<file path="src/rtl/phy_bus_arbiter_if.sv">
// Bus bundle for phy_bus_arbiter: two requester-side TileLink-style ports
// (if_*, ma_*) plus the shared downstream port (m_*).
// The slave modport is the arbiter's view. The master modport is the
// surrounding requesters and interconnect.
interface phy_bus_arbiter_if #(
    parameter int AW = 64,
    parameter int DW = 64
);
    logic            if_request;
    logic            if_grant;
    logic            if_a_valid;
    logic            if_a_ready;
    logic [2:0]      if_a_opcode;
    logic [AW-1:0]   if_a_address;
    logic [DW-1:0]   if_a_data;
    logic [DW/8-1:0] if_a_mask;
    logic            if_d_valid;
    logic            if_d_ready;
    logic [DW-1:0]   if_d_data;
    logic            if_d_error;

    logic            ma_request;
    logic            ma_grant;
    logic            ma_a_valid;
    logic            ma_a_ready;
    logic [2:0]      ma_a_opcode;
    logic [AW-1:0]   ma_a_address;
    logic [DW-1:0]   ma_a_data;
    logic [DW/8-1:0] ma_a_mask;
    logic            ma_d_valid;
    logic            ma_d_ready;
    logic [DW-1:0]   ma_d_data;
    logic            ma_d_error;

    logic            m_a_valid;
    logic            m_a_ready;
    logic [2:0]      m_a_opcode;
    logic [AW-1:0]   m_a_address;
    logic [DW-1:0]   m_a_data;
    logic [DW/8-1:0] m_a_mask;
    logic            m_d_valid;
    logic            m_d_ready;
    logic [DW-1:0]   m_d_data;
    logic            m_d_error;

    modport slave (
        input  if_request, if_a_valid, if_a_opcode, if_a_address, if_a_data, if_a_mask, if_d_ready,
        output if_grant, if_a_ready, if_d_valid, if_d_data, if_d_error,
        input  ma_request, ma_a_valid, ma_a_opcode, ma_a_address, ma_a_data, ma_a_mask, ma_d_ready,
        output ma_grant, ma_a_ready, ma_d_valid, ma_d_data, ma_d_error,
        output m_a_valid, m_a_opcode, m_a_address, m_a_data, m_a_mask, m_d_ready,
        input  m_a_ready, m_d_valid, m_d_data, m_d_error
    );

    modport master (
        output if_request, if_a_valid, if_a_opcode, if_a_address, if_a_data, if_a_mask, if_d_ready,
        input  if_grant, if_a_ready, if_d_valid, if_d_data, if_d_error,
        output ma_request, ma_a_valid, ma_a_opcode, ma_a_address, ma_a_data, ma_a_mask, ma_d_ready,
        input  ma_grant, ma_a_ready, ma_d_valid, ma_d_data, ma_d_error,
        input  m_a_valid, m_a_opcode, m_a_address, m_a_data, m_a_mask, m_d_ready,
        output m_a_ready, m_d_valid, m_d_data, m_d_error
    );
endinterface

</file>
<file path="src/rtl/phy_bus_arbiter.sv">
// phy_bus_arbiter: shares one physical memory port between the fetch (IF)
// and memory-access (MA) requesters. Ownership lasts for a whole request
// window. At most one A transaction is outstanding, and its D response is
// routed back to the owner.
// Compile-time option: PHY_ARB_ROUND_ROBIN_EN selects round-robin tie-break.
// When it is undefined, MA wins every tie.
module phy_bus_arbiter #(
    parameter int AW = 64,
    parameter int DW = 64
) (
    input  logic                clk,
    input  logic                rst_n,
    phy_bus_arbiter_if.slave    bus,
    output logic                arb_err
);
    typedef enum logic [1:0] {
        ST_IDLE   = 2'd0,
        ST_OWN_IF = 2'd1,
        ST_OWN_MA = 2'd2
    } state_t;

    localparam logic LAST_IF = 1'b0;
    localparam logic LAST_MA = 1'b1;

    state_t state_r, state_nxt_s;
    logic   pending_r, pending_nxt_s;
    logic   last_r, last_nxt_s;
    logic   arb_err_r, arb_err_nxt_s;
    logic   if_grant_r, ma_grant_r;
    logic   tie_to_ma_s;

    assign bus.if_grant = if_grant_r;
    assign bus.ma_grant = ma_grant_r;
    assign arb_err      = arb_err_r;

    // Tie-break: round-robin away from the last owner, or fixed MA priority.
    always_comb begin
`ifdef PHY_ARB_ROUND_ROBIN_EN
        tie_to_ma_s = (last_r == LAST_IF);
`else
        tie_to_ma_s = 1'b1;
`endif
    end

    // Next-state logic. Ownership is released only after the in-flight
    // transaction completes.
    always_comb begin
        state_nxt_s = state_r;
        last_nxt_s  = last_r;
        case (state_r)
            ST_IDLE: begin
                if (bus.if_request && bus.ma_request) begin
                    state_nxt_s = tie_to_ma_s ? ST_OWN_MA : ST_OWN_IF;
                end else if (bus.if_request) begin
                    state_nxt_s = ST_OWN_IF;
                end else if (bus.ma_request) begin
                    state_nxt_s = ST_OWN_MA;
                end else begin
                    state_nxt_s = ST_IDLE;
                end
            end
            ST_OWN_IF: begin
                if (!bus.if_request && !pending_r) begin
                    state_nxt_s = ST_IDLE;
                    last_nxt_s  = LAST_IF;
                end else begin
                    state_nxt_s = ST_OWN_IF;
                end
            end
            ST_OWN_MA: begin
                if (!bus.ma_request && !pending_r) begin
                    state_nxt_s = ST_IDLE;
                    last_nxt_s  = LAST_MA;
                end else begin
                    state_nxt_s = ST_OWN_MA;
                end
            end
            default: begin
                state_nxt_s = ST_IDLE;
            end
        endcase
    end

    // A-channel forwarding from the owner. A new A is blocked while one is outstanding.
    always_comb begin
        bus.m_a_valid   = 1'b0;
        bus.m_a_opcode  = 3'd0;
        bus.m_a_address = {AW{1'b0}};
        bus.m_a_data    = {DW{1'b0}};
        bus.m_a_mask    = {(DW/8){1'b0}};
        bus.if_a_ready  = 1'b0;
        bus.ma_a_ready  = 1'b0;
        case (state_r)
            ST_OWN_IF: begin
                bus.m_a_valid   = bus.if_a_valid & ~pending_r;
                bus.m_a_opcode  = bus.if_a_opcode;
                bus.m_a_address = bus.if_a_address;
                bus.m_a_data    = bus.if_a_data;
                bus.m_a_mask    = bus.if_a_mask;
                bus.if_a_ready  = bus.m_a_ready & ~pending_r;
            end
            ST_OWN_MA: begin
                bus.m_a_valid   = bus.ma_a_valid & ~pending_r;
                bus.m_a_opcode  = bus.ma_a_opcode;
                bus.m_a_address = bus.ma_a_address;
                bus.m_a_data    = bus.ma_a_data;
                bus.m_a_mask    = bus.ma_a_mask;
                bus.ma_a_ready  = bus.m_a_ready & ~pending_r;
            end
            default: begin
                bus.m_a_valid = 1'b0;
            end
        endcase
    end

    // D-channel routing to the owner. Beats with nothing outstanding are drained.
    always_comb begin
        bus.m_d_ready  = 1'b0;
        bus.if_d_valid = 1'b0;
        bus.if_d_data  = {DW{1'b0}};
        bus.if_d_error = 1'b0;
        bus.ma_d_valid = 1'b0;
        bus.ma_d_data  = {DW{1'b0}};
        bus.ma_d_error = 1'b0;
        if (pending_r) begin
            case (state_r)
                ST_OWN_IF: begin
                    bus.if_d_valid = bus.m_d_valid;
                    bus.if_d_data  = bus.m_d_data;
                    bus.if_d_error = bus.m_d_error;
                    bus.m_d_ready  = bus.if_d_ready;
                end
                ST_OWN_MA: begin
                    bus.ma_d_valid = bus.m_d_valid;
                    bus.ma_d_data  = bus.m_d_data;
                    bus.ma_d_error = bus.m_d_error;
                    bus.m_d_ready  = bus.ma_d_ready;
                end
                default: begin
                    bus.m_d_ready = bus.m_d_valid;
                end
            endcase
        end else begin
            bus.m_d_ready = bus.m_d_valid;
        end
    end

    // Outstanding-transaction flag and sticky error for unexpected D beats.
    always_comb begin
        if (bus.m_a_valid && bus.m_a_ready) begin
            pending_nxt_s = 1'b1;
        end else if (pending_r && bus.m_d_valid && bus.m_d_ready) begin
            pending_nxt_s = 1'b0;
        end else begin
            pending_nxt_s = pending_r;
        end
        arb_err_nxt_s = arb_err_r | (bus.m_d_valid & ~pending_r);
    end

    // State, bookkeeping and registered grant/error outputs.
    always_ff @(posedge clk) begin
        if (!rst_n) begin
            state_r    <= ST_IDLE;
            pending_r  <= 1'b0;
            last_r     <= LAST_IF;
            arb_err_r  <= 1'b0;
            if_grant_r <= 1'b0;
            ma_grant_r <= 1'b0;
        end else begin
            state_r    <= state_nxt_s;
            pending_r  <= pending_nxt_s;
            last_r     <= last_nxt_s;
            arb_err_r  <= arb_err_nxt_s;
            if_grant_r <= (state_nxt_s == ST_OWN_IF);
            ma_grant_r <= (state_nxt_s == ST_OWN_MA);
        end
    end
endmodule

</file>
<file path="src/flat_wrapper.sv">
// flat-port wrapper written by rule: the top's interface ports become plain ports
module phy_bus_arbiter_flat 
#(
    parameter int AW = 64,
    parameter int DW = 64
)
  (clk, rst_n, arb_err, bus_if_request, bus_if_a_valid, bus_if_a_opcode, bus_if_a_address, bus_if_a_data, bus_if_a_mask, bus_if_d_ready, bus_if_grant, bus_if_a_ready, bus_if_d_valid, bus_if_d_data, bus_if_d_error, bus_ma_request, bus_ma_a_valid, bus_ma_a_opcode, bus_ma_a_address, bus_ma_a_data, bus_ma_a_mask, bus_ma_d_ready, bus_ma_grant, bus_ma_a_ready, bus_ma_d_valid, bus_ma_d_data, bus_ma_d_error, bus_m_a_valid, bus_m_a_opcode, bus_m_a_address, bus_m_a_data, bus_m_a_mask, bus_m_d_ready, bus_m_a_ready, bus_m_d_valid, bus_m_d_data, bus_m_d_error);
  phy_bus_arbiter_if #(.AW(AW), .DW(DW)) bus_i ();
  input  logic clk;
  input  logic rst_n;
  output logic arb_err;
  input wire logic [$bits(bus_i.if_request)-1:0] bus_if_request;
  input wire logic [$bits(bus_i.if_a_valid)-1:0] bus_if_a_valid;
  input wire logic [$bits(bus_i.if_a_opcode)-1:0] bus_if_a_opcode;
  input wire logic [$bits(bus_i.if_a_address)-1:0] bus_if_a_address;
  input wire logic [$bits(bus_i.if_a_data)-1:0] bus_if_a_data;
  input wire logic [$bits(bus_i.if_a_mask)-1:0] bus_if_a_mask;
  input wire logic [$bits(bus_i.if_d_ready)-1:0] bus_if_d_ready;
  output wire logic [$bits(bus_i.if_grant)-1:0] bus_if_grant;
  output wire logic [$bits(bus_i.if_a_ready)-1:0] bus_if_a_ready;
  output wire logic [$bits(bus_i.if_d_valid)-1:0] bus_if_d_valid;
  output wire logic [$bits(bus_i.if_d_data)-1:0] bus_if_d_data;
  output wire logic [$bits(bus_i.if_d_error)-1:0] bus_if_d_error;
  input wire logic [$bits(bus_i.ma_request)-1:0] bus_ma_request;
  input wire logic [$bits(bus_i.ma_a_valid)-1:0] bus_ma_a_valid;
  input wire logic [$bits(bus_i.ma_a_opcode)-1:0] bus_ma_a_opcode;
  input wire logic [$bits(bus_i.ma_a_address)-1:0] bus_ma_a_address;
  input wire logic [$bits(bus_i.ma_a_data)-1:0] bus_ma_a_data;
  input wire logic [$bits(bus_i.ma_a_mask)-1:0] bus_ma_a_mask;
  input wire logic [$bits(bus_i.ma_d_ready)-1:0] bus_ma_d_ready;
  output wire logic [$bits(bus_i.ma_grant)-1:0] bus_ma_grant;
  output wire logic [$bits(bus_i.ma_a_ready)-1:0] bus_ma_a_ready;
  output wire logic [$bits(bus_i.ma_d_valid)-1:0] bus_ma_d_valid;
  output wire logic [$bits(bus_i.ma_d_data)-1:0] bus_ma_d_data;
  output wire logic [$bits(bus_i.ma_d_error)-1:0] bus_ma_d_error;
  output wire logic [$bits(bus_i.m_a_valid)-1:0] bus_m_a_valid;
  output wire logic [$bits(bus_i.m_a_opcode)-1:0] bus_m_a_opcode;
  output wire logic [$bits(bus_i.m_a_address)-1:0] bus_m_a_address;
  output wire logic [$bits(bus_i.m_a_data)-1:0] bus_m_a_data;
  output wire logic [$bits(bus_i.m_a_mask)-1:0] bus_m_a_mask;
  output wire logic [$bits(bus_i.m_d_ready)-1:0] bus_m_d_ready;
  input wire logic [$bits(bus_i.m_a_ready)-1:0] bus_m_a_ready;
  input wire logic [$bits(bus_i.m_d_valid)-1:0] bus_m_d_valid;
  input wire logic [$bits(bus_i.m_d_data)-1:0] bus_m_d_data;
  input wire logic [$bits(bus_i.m_d_error)-1:0] bus_m_d_error;
  assign bus_i.if_request = bus_if_request;
  assign bus_i.if_a_valid = bus_if_a_valid;
  assign bus_i.if_a_opcode = bus_if_a_opcode;
  assign bus_i.if_a_address = bus_if_a_address;
  assign bus_i.if_a_data = bus_if_a_data;
  assign bus_i.if_a_mask = bus_if_a_mask;
  assign bus_i.if_d_ready = bus_if_d_ready;
  assign bus_if_grant = bus_i.if_grant;
  assign bus_if_a_ready = bus_i.if_a_ready;
  assign bus_if_d_valid = bus_i.if_d_valid;
  assign bus_if_d_data = bus_i.if_d_data;
  assign bus_if_d_error = bus_i.if_d_error;
  assign bus_i.ma_request = bus_ma_request;
  assign bus_i.ma_a_valid = bus_ma_a_valid;
  assign bus_i.ma_a_opcode = bus_ma_a_opcode;
  assign bus_i.ma_a_address = bus_ma_a_address;
  assign bus_i.ma_a_data = bus_ma_a_data;
  assign bus_i.ma_a_mask = bus_ma_a_mask;
  assign bus_i.ma_d_ready = bus_ma_d_ready;
  assign bus_ma_grant = bus_i.ma_grant;
  assign bus_ma_a_ready = bus_i.ma_a_ready;
  assign bus_ma_d_valid = bus_i.ma_d_valid;
  assign bus_ma_d_data = bus_i.ma_d_data;
  assign bus_ma_d_error = bus_i.ma_d_error;
  assign bus_m_a_valid = bus_i.m_a_valid;
  assign bus_m_a_opcode = bus_i.m_a_opcode;
  assign bus_m_a_address = bus_i.m_a_address;
  assign bus_m_a_data = bus_i.m_a_data;
  assign bus_m_a_mask = bus_i.m_a_mask;
  assign bus_m_d_ready = bus_i.m_d_ready;
  assign bus_i.m_a_ready = bus_m_a_ready;
  assign bus_i.m_d_valid = bus_m_d_valid;
  assign bus_i.m_d_data = bus_m_d_data;
  assign bus_i.m_d_error = bus_m_d_error;
  phy_bus_arbiter #(.AW(AW), .DW(DW)) u_core (.clk(clk), .rst_n(rst_n), .bus(bus_i), .arb_err(arb_err));
endmodule
</file>
<file path="config.mk">
export PLATFORM = asap7
export DESIGN_NAME = phy_bus_arbiter_flat
export DESIGN_NICKNAME = d
export VERILOG_FILES = /design/src/rtl/phy_bus_arbiter_if.sv /design/src/rtl/phy_bus_arbiter.sv /design/src/flat_wrapper.sv
export SDC_FILE = /design/constraint.sdc
export NUM_CORES = 1
export LEC_CHECK = 0
export BUFFER_PORTS_ARGS = -buffer_cell BUFx4_ASAP7_75t_R
export CAP_MARGIN = 25
export CORE_AREA = 0.5 0.5 20.9 21.1
export CORNER = TC
export CTS_BUF_LIST = BUFx8_ASAP7_75t_R
export DETAILED_ROUTE_END_ITERATION = 8
export DIE_AREA = 0 0 21.4 21.6
export PLACE_DENSITY = 0.45
export RECOVER_POWER = 50
export SYNTH_ARGS = -nofsm -noshare
export SYNTH_HDL_FRONTEND = slang
export SYNTH_SLANG_ARGS = --single-unit
export TNS_END_PERCENT = 1
</file>
<file path="constraint.sdc">
# times in ps, capacitances in fF
create_clock -name clk -period 350 [get_ports clk]
set_input_delay 0 -clock clk [delete_from_list [all_inputs] [get_ports clk]]
set_output_delay 0 -clock clk [all_outputs]
set_load 2 [all_outputs]
</file>
## Yosys cells after proc, flatten, opt, wreduce, memory -nomap -nowiden

Index checks and enable logic that the tools add are counted.

| storage, ports and cells | value |
|---|---|
| output and inout port bits | 278 |
| register bits | 6 |
| logic and storage cells | 55 |
| bits of input ports | 353 |

| operators by class | value |
|---|---|
| reduce and logical (&&, ||, !) cells | 11 |
| equality and inequality tests | 4 |
| multiplexer cells | 29 |
| bitwise operators | 6 |

Operator list:

| operator | number |
|---|---|
| $mux 64 | 4 |
| $pmux 64 s2 | 2 |
| $pmux 8 s2 | 1 |
| $mux 1 | 14 |
| $mux 2 | 4 |
| $logic_and 1x1->1 | 6 |
| $pmux 2 s3 | 1 |
| $pmux 3 s2 | 1 |
| $and 1x1->1 | 4 |
| $eq 2x1->1 const B | 2 |
| $eq 2x2->1 const B | 2 |
| $pmux 1 s2 | 2 |
| $logic_not 1->1 | 3 |
| $logic_not 2->1 | 1 |
| $reduce_bool 2->1 | 1 |
| $not 1->1 | 1 |
| $or 1x1->1 | 1 |

## Depth between registers and ports, before layout

Gate-level depths: netlist of the first run.

| depth | value |
|---|---|
| word-level depth | 6 |
| depth in mapped cells | 5 |

## Worst setup path before layout of the first run

Ideal clock, no wire load.

| path | value |
|---|---|
| kind | register -> register |
| start point | register u_core.pending_r |
| end point | register u_core.state_r[1] |
| path buffers | 1 |
| setup time | 16.7 ps |
| arrival time | 190.1 ps |
| stages on the path, launching flop included | 6 |
| path slack | 143.1 ps |
| cells stage by stage | DFFHQNx1 -> INVx2 -> AND3x1 -> BUFx3 -> AO21x1 -> AND2x2 |

| between the ends | value |
|---|---|
| word-level cells in the longest chain between the ends | 4 |

Ends and longest elaborated chain:

| element | RTL line | source |
|---|---|---|
| from (decl) | phy_bus_arbiter.sv:26 | `logic pending_r, pending_nxt_s;` |
| from (signal assigned) | phy_bus_arbiter.sv:171 | `pending_r <= pending_nxt_s;` |
| $logic_not 1->1 | phy_bus_arbiter.sv:71 | `if (!bus.ma_request && !pending_r) begin` |
| $logic_and 1x1->1 | phy_bus_arbiter.sv:71 |  |
| $mux 2 | phy_bus_arbiter.sv:71 |  |
| $pmux 2 s3 | phy_bus_arbiter.sv:50 | `case (state_r)` |
| to (signal assigned) | phy_bus_arbiter.sv:170 | `state_r <= state_nxt_s;` |
| to (decl) | phy_bus_arbiter.sv:25 | `state_t state_r, state_nxt_s;` |

Every way passes these cells.
A chain may end at the register's enable or synchronous reset.

## Final worst setup path of the first run

| path | value |
|---|---|
| start point | register u_core.pending_r |
| end point | output bus_if_d_data[20] |

| between the ends | value |
|---|---|
| word-level cells in the longest chain between the ends | 1 |

Ends and longest elaborated chain:

| element | RTL line | source |
|---|---|---|
| $mux 64 | phy_bus_arbiter.sv:125 | `if (pending_r) begin` |
| to (decl) | flat_wrapper.sv:22 | `output wire logic [$bits(bus_i.if_d_data)-1:0] bus_if_d_data;` |

Every way passes these cells.

==> flow_summary.toml, run 1 <==
[clocking]
max-clock-path-buffers = 2
htreeDepth = 1
cts_buffers = 3
path_clk_slew_ps = 9
cts_setup_buffers = 0
clk_latency_ps = 40
clk_root_buffer_cell = "BUFx8"
cts_tree = "built"
clock-sinks = 4
cts_resized = 0

[grt]
grt_pass1_wl_um = 4060
grt_pass1_vias = 6613
grt_max_degree = 65
overflow = 0
track_usage_pct = 7.16

[final_layout]
final_cell_mix = "BUFx4 (630), AO22x1 (139), AND3x1 (70), AND2x2 (70), BUFx2 (8)"
final_core_utilization_pct = 25.0
drive_gt1_share_pct = 76.6
fin_nets = 1306
multi_input_area_sq_um = 32.3
fill_cells = 1928
syn_to_final_growth_pct = 177
stdcell_count = 1103
antenna-diode-count = 0
fin_area_sq_um = 104
mostFrequentLayoutCell = "BUFx4"
regArea_sq_um = 1.17

[die]
core_area_sq_um = 418
die_w_um = 21.4
io_pins = 631
initial_utilization_pct = 9.01
rows = 76
die-area_sq_um = 462
die_h_um = 21.6

[logic_synthesis]
synth_comb_area_leader = "compound AO/OA/AOI/OAI gates"
synth_top_area_share_pct = 48.5
yosys.area_share.adder_pct = 0
ys_seq_area_share_pct = 3.10
yosysWarnings = 1
yosysTopAreaCell = "AO22x1"
synth_nets = 709
synth_compound_area_share_pct = 51.7
yosys-top-cells-area = "AO22x1 (48%), AND2x2 (16%), AND3x1 (16%), BUFx2 (8.5%), DFFHQNx1 (3.1%)"
synth.avg_cell_area_sq_um = 0.106
synth_cell_types = 18
synthesis.area_sq_um = 37.6
syn_inst = 356
synth-simple-area-share_pct = 34.0
synth-xor-area-share_pct = 0
ys_seq_elements = 4

[critical_path]
rrSetupSlack_ps = 48
cp_max_fo = 64
cp_cell_sequence = "INVx2 -> BUFx2 -> AND3x1 -> BUFx4"
worst_setup_path_end_kind = "output pin"
timing.rr.start = "u_core.pending_r$_SDFFE_PN0P_"
startpoint_type = "flop"
rr_worst_depth = 5
r2r-end = "u_core.state_r[0]$_SDFF_PN0_"
slowest_delay_ps = 111
critPathKind = "flop to output pin"
crit_slowest_cell = "BUFx2"
cp.required_ps = 350
crit_arrival_ps = 327

[hold_path]
min_from = "bus_if_request"
hold_depth = 3
whs_endpoint = "u_core.state_r[0]$_SDFF_PN0_"
hold_class = "primary input to flop"

[routing]
wl_per_cell_um = 2.70
drt-total-wl_um = 2980
num_vias = 6848
drtPass1Iterations = 5
final_antenna_net_count = 0
vias_per_cell = 6.21
drt_iter0_markers = 88
drc = 0

[pwr]
p_leak_nw = 130
internal_power_uw = 208
totalPowerFinal_uw = 296
power_frac_clock_pct = 11.9
power.density_nw_per_um2 = 2840
power_switching_uw = 88.1
switching_share_pct = 29.7
vdd_drop_max_uv = 1050
sequentialPowerShare_pct = 5.2
combPwrFrac_pct = 82.9

[placed_design]
place_area_sq_um = 104
io_buffers = 630
place_hpwl_um = 2590
dp_cells = 1098
routabilityCongestion = 0.608

[sta]
min_period_ps = 327
hold_viol = 0
period_share_pct = 93.5
maxSlewHeadroom_pct = 25.4
max_freq_ghz = 3.06
worst_slew_pin_slew_ps = 239
rsz0062_at_grt = "false"
setup_tns_ps = 0
setup_viol = 0
slew_viol_final = 0
finClkSkew_ps = 0.502

[run]
maxCapViolations = 0

[outcome]
status = "finished clean"
cell type report:
class                           instances  share of cell area [%]
Inverter                                5                   0.294
Timing Repair Buffer                  644                    62.9
Multi-Input combinational cell        295                    30.9
Tap cell                              152                    4.25
Clock buffer                            3                   0.503
Sequential cell                         4                    1.12
sequential cells by signal (all words and copies together) (netlist names):
signal	count
u_core.arb_err	1
u_core.pending_r	1
u_core.state_r	2
cells in the mapped netlist:
master,n
OR3x1,2
AND3x1,70
AND2x2,70
AO32x1,2
NOR2x1,1
BUFx3,8
INVx4,1
OA211x2,4
AO21x1,3
INVx2,1
OA21x2,1
INVx3,1
DFFHQNx1,4
INVx1,2
AND2x4,2
OA22x2,1
AO22x1,139
BUFx2,44
cell families after synthesis:
family,count (synthesis)
AO/OA/AOI/OAI,150
AND/OR/NAND/NOR,145
buffers and inverters,57
flip-flops,4
through the flow:
| step | worst slack [ps] | hold WS [ps] |
|---|---|---|
| after floorplan | 143 | 2.57 |
| after detailed placement | 74.4 | 32.1 |
| after global routing | 7.63 | 5.56 |
| final | 22.7 | 5.50 |
| after CTS | 30.2 | 4.88 |
| after global placement | 76.4 | 31.8 |
routing by layer:
| layer | GRT usage [%] | up-vias | wire length, um |
|---|---|---|---|
| M7 | 0 | - | 0 |
| M6 | 0 | 0 | 0 |
| M5 | 4.26 | 2 | 346 |
| M4 | 5.91 | 304 | 554 |
| M3 | 12.0 | 793 | 1130 |
| M2 | 13.6 | 3178 | 940 |
| M1 | - | 2571 | - |
worst max-delay path: cells and delay by family, from the launching register on:
family	cells	cell delay (ps)
buf+inv	3	161
simple gates	1	54
flops	1	54
timing repair:
action                                  CTS  global route
hold buffers                              2             0
endpoints found under the setup margin    0             0
hold endpoints to repair                  4             0
how the worst max path moves through the flow:
stage | depth (start not counted) | to | startpoint
after floorplan | 5 | u_core.state_r[1]$_SDFF_PN0_ | u_core.pending_r$_SDFFE_PN0P_
after global routing | 4 | bus_if_d_data[20] | u_core.pending_r$_SDFFE_PN0P_
after CTS | 5 | bus_m_a_address[39] | u_core.state_r[1]$_SDFF_PN0_
after detailed placement | 5 | bus_m_a_address[39] | u_core.state_r[1]$_SDFF_PN0_
after global placement | 5 | bus_m_a_address[39] | u_core.state_r[1]$_SDFF_PN0_
final | 4 | bus_if_d_data[20] | u_core.pending_r$_SDFFE_PN0P_
power groups by stage:
stage               Combinational [mW]  Sequential (mW)  Clock (mW)
floorplan                       0.0736           0.0159           0
global placement                 0.249           0.0158           0
detailed placement               0.248           0.0158           0
CTS                              0.249           0.0155      0.0354
global route                     0.256           0.0156      0.0369
finish                           0.246           0.0155      0.0352
No activity file was read; power rests on OpenSTA's default activity.
==> inputs of run 2 (changes only) <==
--- a/config.mk
+++ b/config.mk
@@ -7,12 +7,12 @@
 export LEC_CHECK = 0
 export BUFFER_PORTS_ARGS = -buffer_cell BUFx4_ASAP7_75t_R
 export CAP_MARGIN = 25
-export CORE_AREA = 0.5 0.5 20.9 21.1
+export CORE_AREA = 0.5 0.5 21.4 21.6
 export CORNER = TC
 export CTS_BUF_LIST = BUFx8_ASAP7_75t_R
 export DETAILED_ROUTE_END_ITERATION = 8
-export DIE_AREA = 0 0 21.4 21.6
-export PLACE_DENSITY = 0.45
+export DIE_AREA = 0 0 21.9 22.1
+export PLACE_DENSITY = 0.43
 export RECOVER_POWER = 50
 export SYNTH_ARGS = -nofsm -noshare
 export SYNTH_HDL_FRONTEND = slang
==> constraint.sdc (replaced) <==
# times in ps, capacitances in fF
create_clock -name clk -period 340 [get_ports clk]
set_input_delay 0 -clock clk [delete_from_list [all_inputs] [get_ports clk]]
set_output_delay 0 -clock clk [all_outputs]
set_load 2 [all_outputs]
==> run 2 against run 1 <==
- global-route usage is essentially flat
- clock power grew 3%
- worst hold slack lost 0.59 ps
- setup slack got worse by 6.8 ps
- largest cell class unchanged
==> flow_summary.toml, run 2 (same netlist as run 1, synthesis figures left out) <==
[outcome]
status = "finished clean"

[routing]
drt-total-wl_um = 3090
vias_per_cell = 6.18
wl_m4_um = 526
final_antenna_net_count = 0
route.m3.wl_um = 1200
drt_iter0_markers = 101
num_vias = 6840
drc = 0
drtPass1Iterations = 3
wl_m2_um = 945
wl_per_cell_um = 2.79

[grt]
grt_pass1_wl_um = 4210
grt_pass1_vias = 6844
m2_usage_pct = 12.9
use_m3_pct = 12.1
overflow = 0
grt_max_degree = 70
grt_busiest_layer = "M2"
track_usage_pct = 7.15
m4_usage_pct = 5.67

[die]
die-area_sq_um = 484
die_w_um = 21.9
rows = 78
initial_utilization_pct = 8.57
die_h_um = 22.1
io_pins = 631
core_area_sq_um = 439

[pwr]
p_leak_nw = 130
vdd_drop_max_uv = 918
totalPowerFinal_uw = 306
power.density_nw_per_um2 = 2930

[clocking]
cts_resized = 0
clock-sinks = 4
cts_buffers = 3
cts_setup_buffers = 0
path_clk_slew_ps = 9
htreeDepth = 1
clk_root_buffer_cell = "BUFx8"
clk_latency_ps = 41
max-clock-path-buffers = 2
postCtsHoldBufs = 2
cts_tree = "built"

[critical_path]
r2r-end = "u_core.state_r[0]$_SDFF_PN0_"
timing.rr.start = "u_core.pending_r$_SDFFE_PN0P_"
rr_worst_depth = 5
cp_max_fo = 37
crit_arrival_ps = 324
worst_setup_path_end_kind = "output pin"
critPathKind = "flop to output pin"
cp.required_ps = 340
startpoint_type = "flop"
rrSetupSlack_ps = 45

[final_layout]
largest_register_ffs = 2
multi_input_area_sq_um = 32.3
largest-register = "u_core.state_r"
stdcell_count = 1107
regArea_sq_um = 1.17
drive_gt1_share_pct = 76.6
antenna-diode-count = 0
mostFrequentLayoutCell = "BUFx4"
syn_to_final_growth_pct = 178
final_cell_mix = "BUFx4 (630), AO22x1 (139), AND3x1 (70), AND2x2 (70), BUFx2 (7)"
fin_nets = 1306
fill_cells = 1957

[placed_design]
routabilityCongestion = 0.589
dpl_worst_slack_ps = 63.5
place_hpwl_um = 2730
io_buffers = 630
dp_cells = 1102

[hold_path]
min_from = "bus_if_request"
whs_endpoint = "u_core.state_r[0]$_SDFF_PN0_"
hold_depth = 3
hold_class = "primary input to flop"

[run]
maxCapViolations = 0

[sta]
worst_slew_pin_slew_ps = 251
min_period_ps = 324
rsz0062_at_grt = "false"
period_share_pct = 95.3
finClkSkew_ps = 0.499
hold_viol = 0
slew_viol_final = 0
setup_ws_ps = 15.9
whs_ps = 4.91
setup_tns_ps = 0
max_freq_ghz = 3.09
maxSlewHeadroom_pct = 21.6
setup_viol = 0
## run 2: cell types whose count changed in the layout (fill, tap and decap cells not counted)
cell    before  now
BUFx2        8    7
BUFx10       1    0
BUFx6f       2    4
## run 2: worst max-delay path by stage
stage                              endpoint  depth (start not counted)                          start  slack, ps
4_1_cts                    bus_m_a_data[46]                          5   u_core.state_r[1]$_SDFF_PN0_         20
2_1_floorplan  u_core.state_r[1]$_SDFF_PN0_                          5  u_core.pending_r$_SDFFE_PN0P_        133
6_report                     bus_ma_d_error                          5   u_core.state_r[1]$_SDFF_PN0_         16
5_1_grt                    bus_m_a_data[46]                          5   u_core.state_r[1]$_SDFF_PN0_          5
3_5_place_dp               bus_m_a_data[46]                          5   u_core.state_r[1]$_SDFF_PN0_         63
3_3_place_gp               bus_m_a_data[46]                          5   u_core.state_r[1]$_SDFF_PN0_         62
## run 2: power by group
group / internal (mW) / switching, mW / leakage, nW
logic: 0.170 / 0.0837 / 129
registers: 0.0150 / 0.00105 / 0.901
clock network: 0.0296 / 0.00666 / 0.716
## run 2: layer usage
| layer | vias to the layer above | part of all wire, % |
|---|---|---|
| M4 | 319 | 17 |
| M1 | 2571 | - |
| M3 | 755 | 39 |
| M7 | - | 0 |
| M2 | 3193 | 31 |
| M6 | 0 | 0 |
| M5 | 2 | 13 |
## run 2: layout make-up
cell class	instances	area share, %
Timing Repair Buffer	644	62.9
Clock buffer	3	0.503
Multi-Input combinational cell	295	30.9
Tap cell	156	4.36
Inverter	5	0.293
Sequential cell	4	1.12
## run 2: critical path, stage by stage, from the launching register on
cell	delay (ps)
DFFHQNx1	71
INVx3	22
AND3x1	56
BUFx3	60
AND2x2	35
BUFx4	25
## run 2: metrics by stage
step,instance area (sq um),util [%]
2_1_floorplan,37.6,-
3_3_place_gp,104,23.7
3_5_place_dp,104,23.7
4_1_cts,105,23.9
5_1_grt,104,23.8
6_report,104,23.8
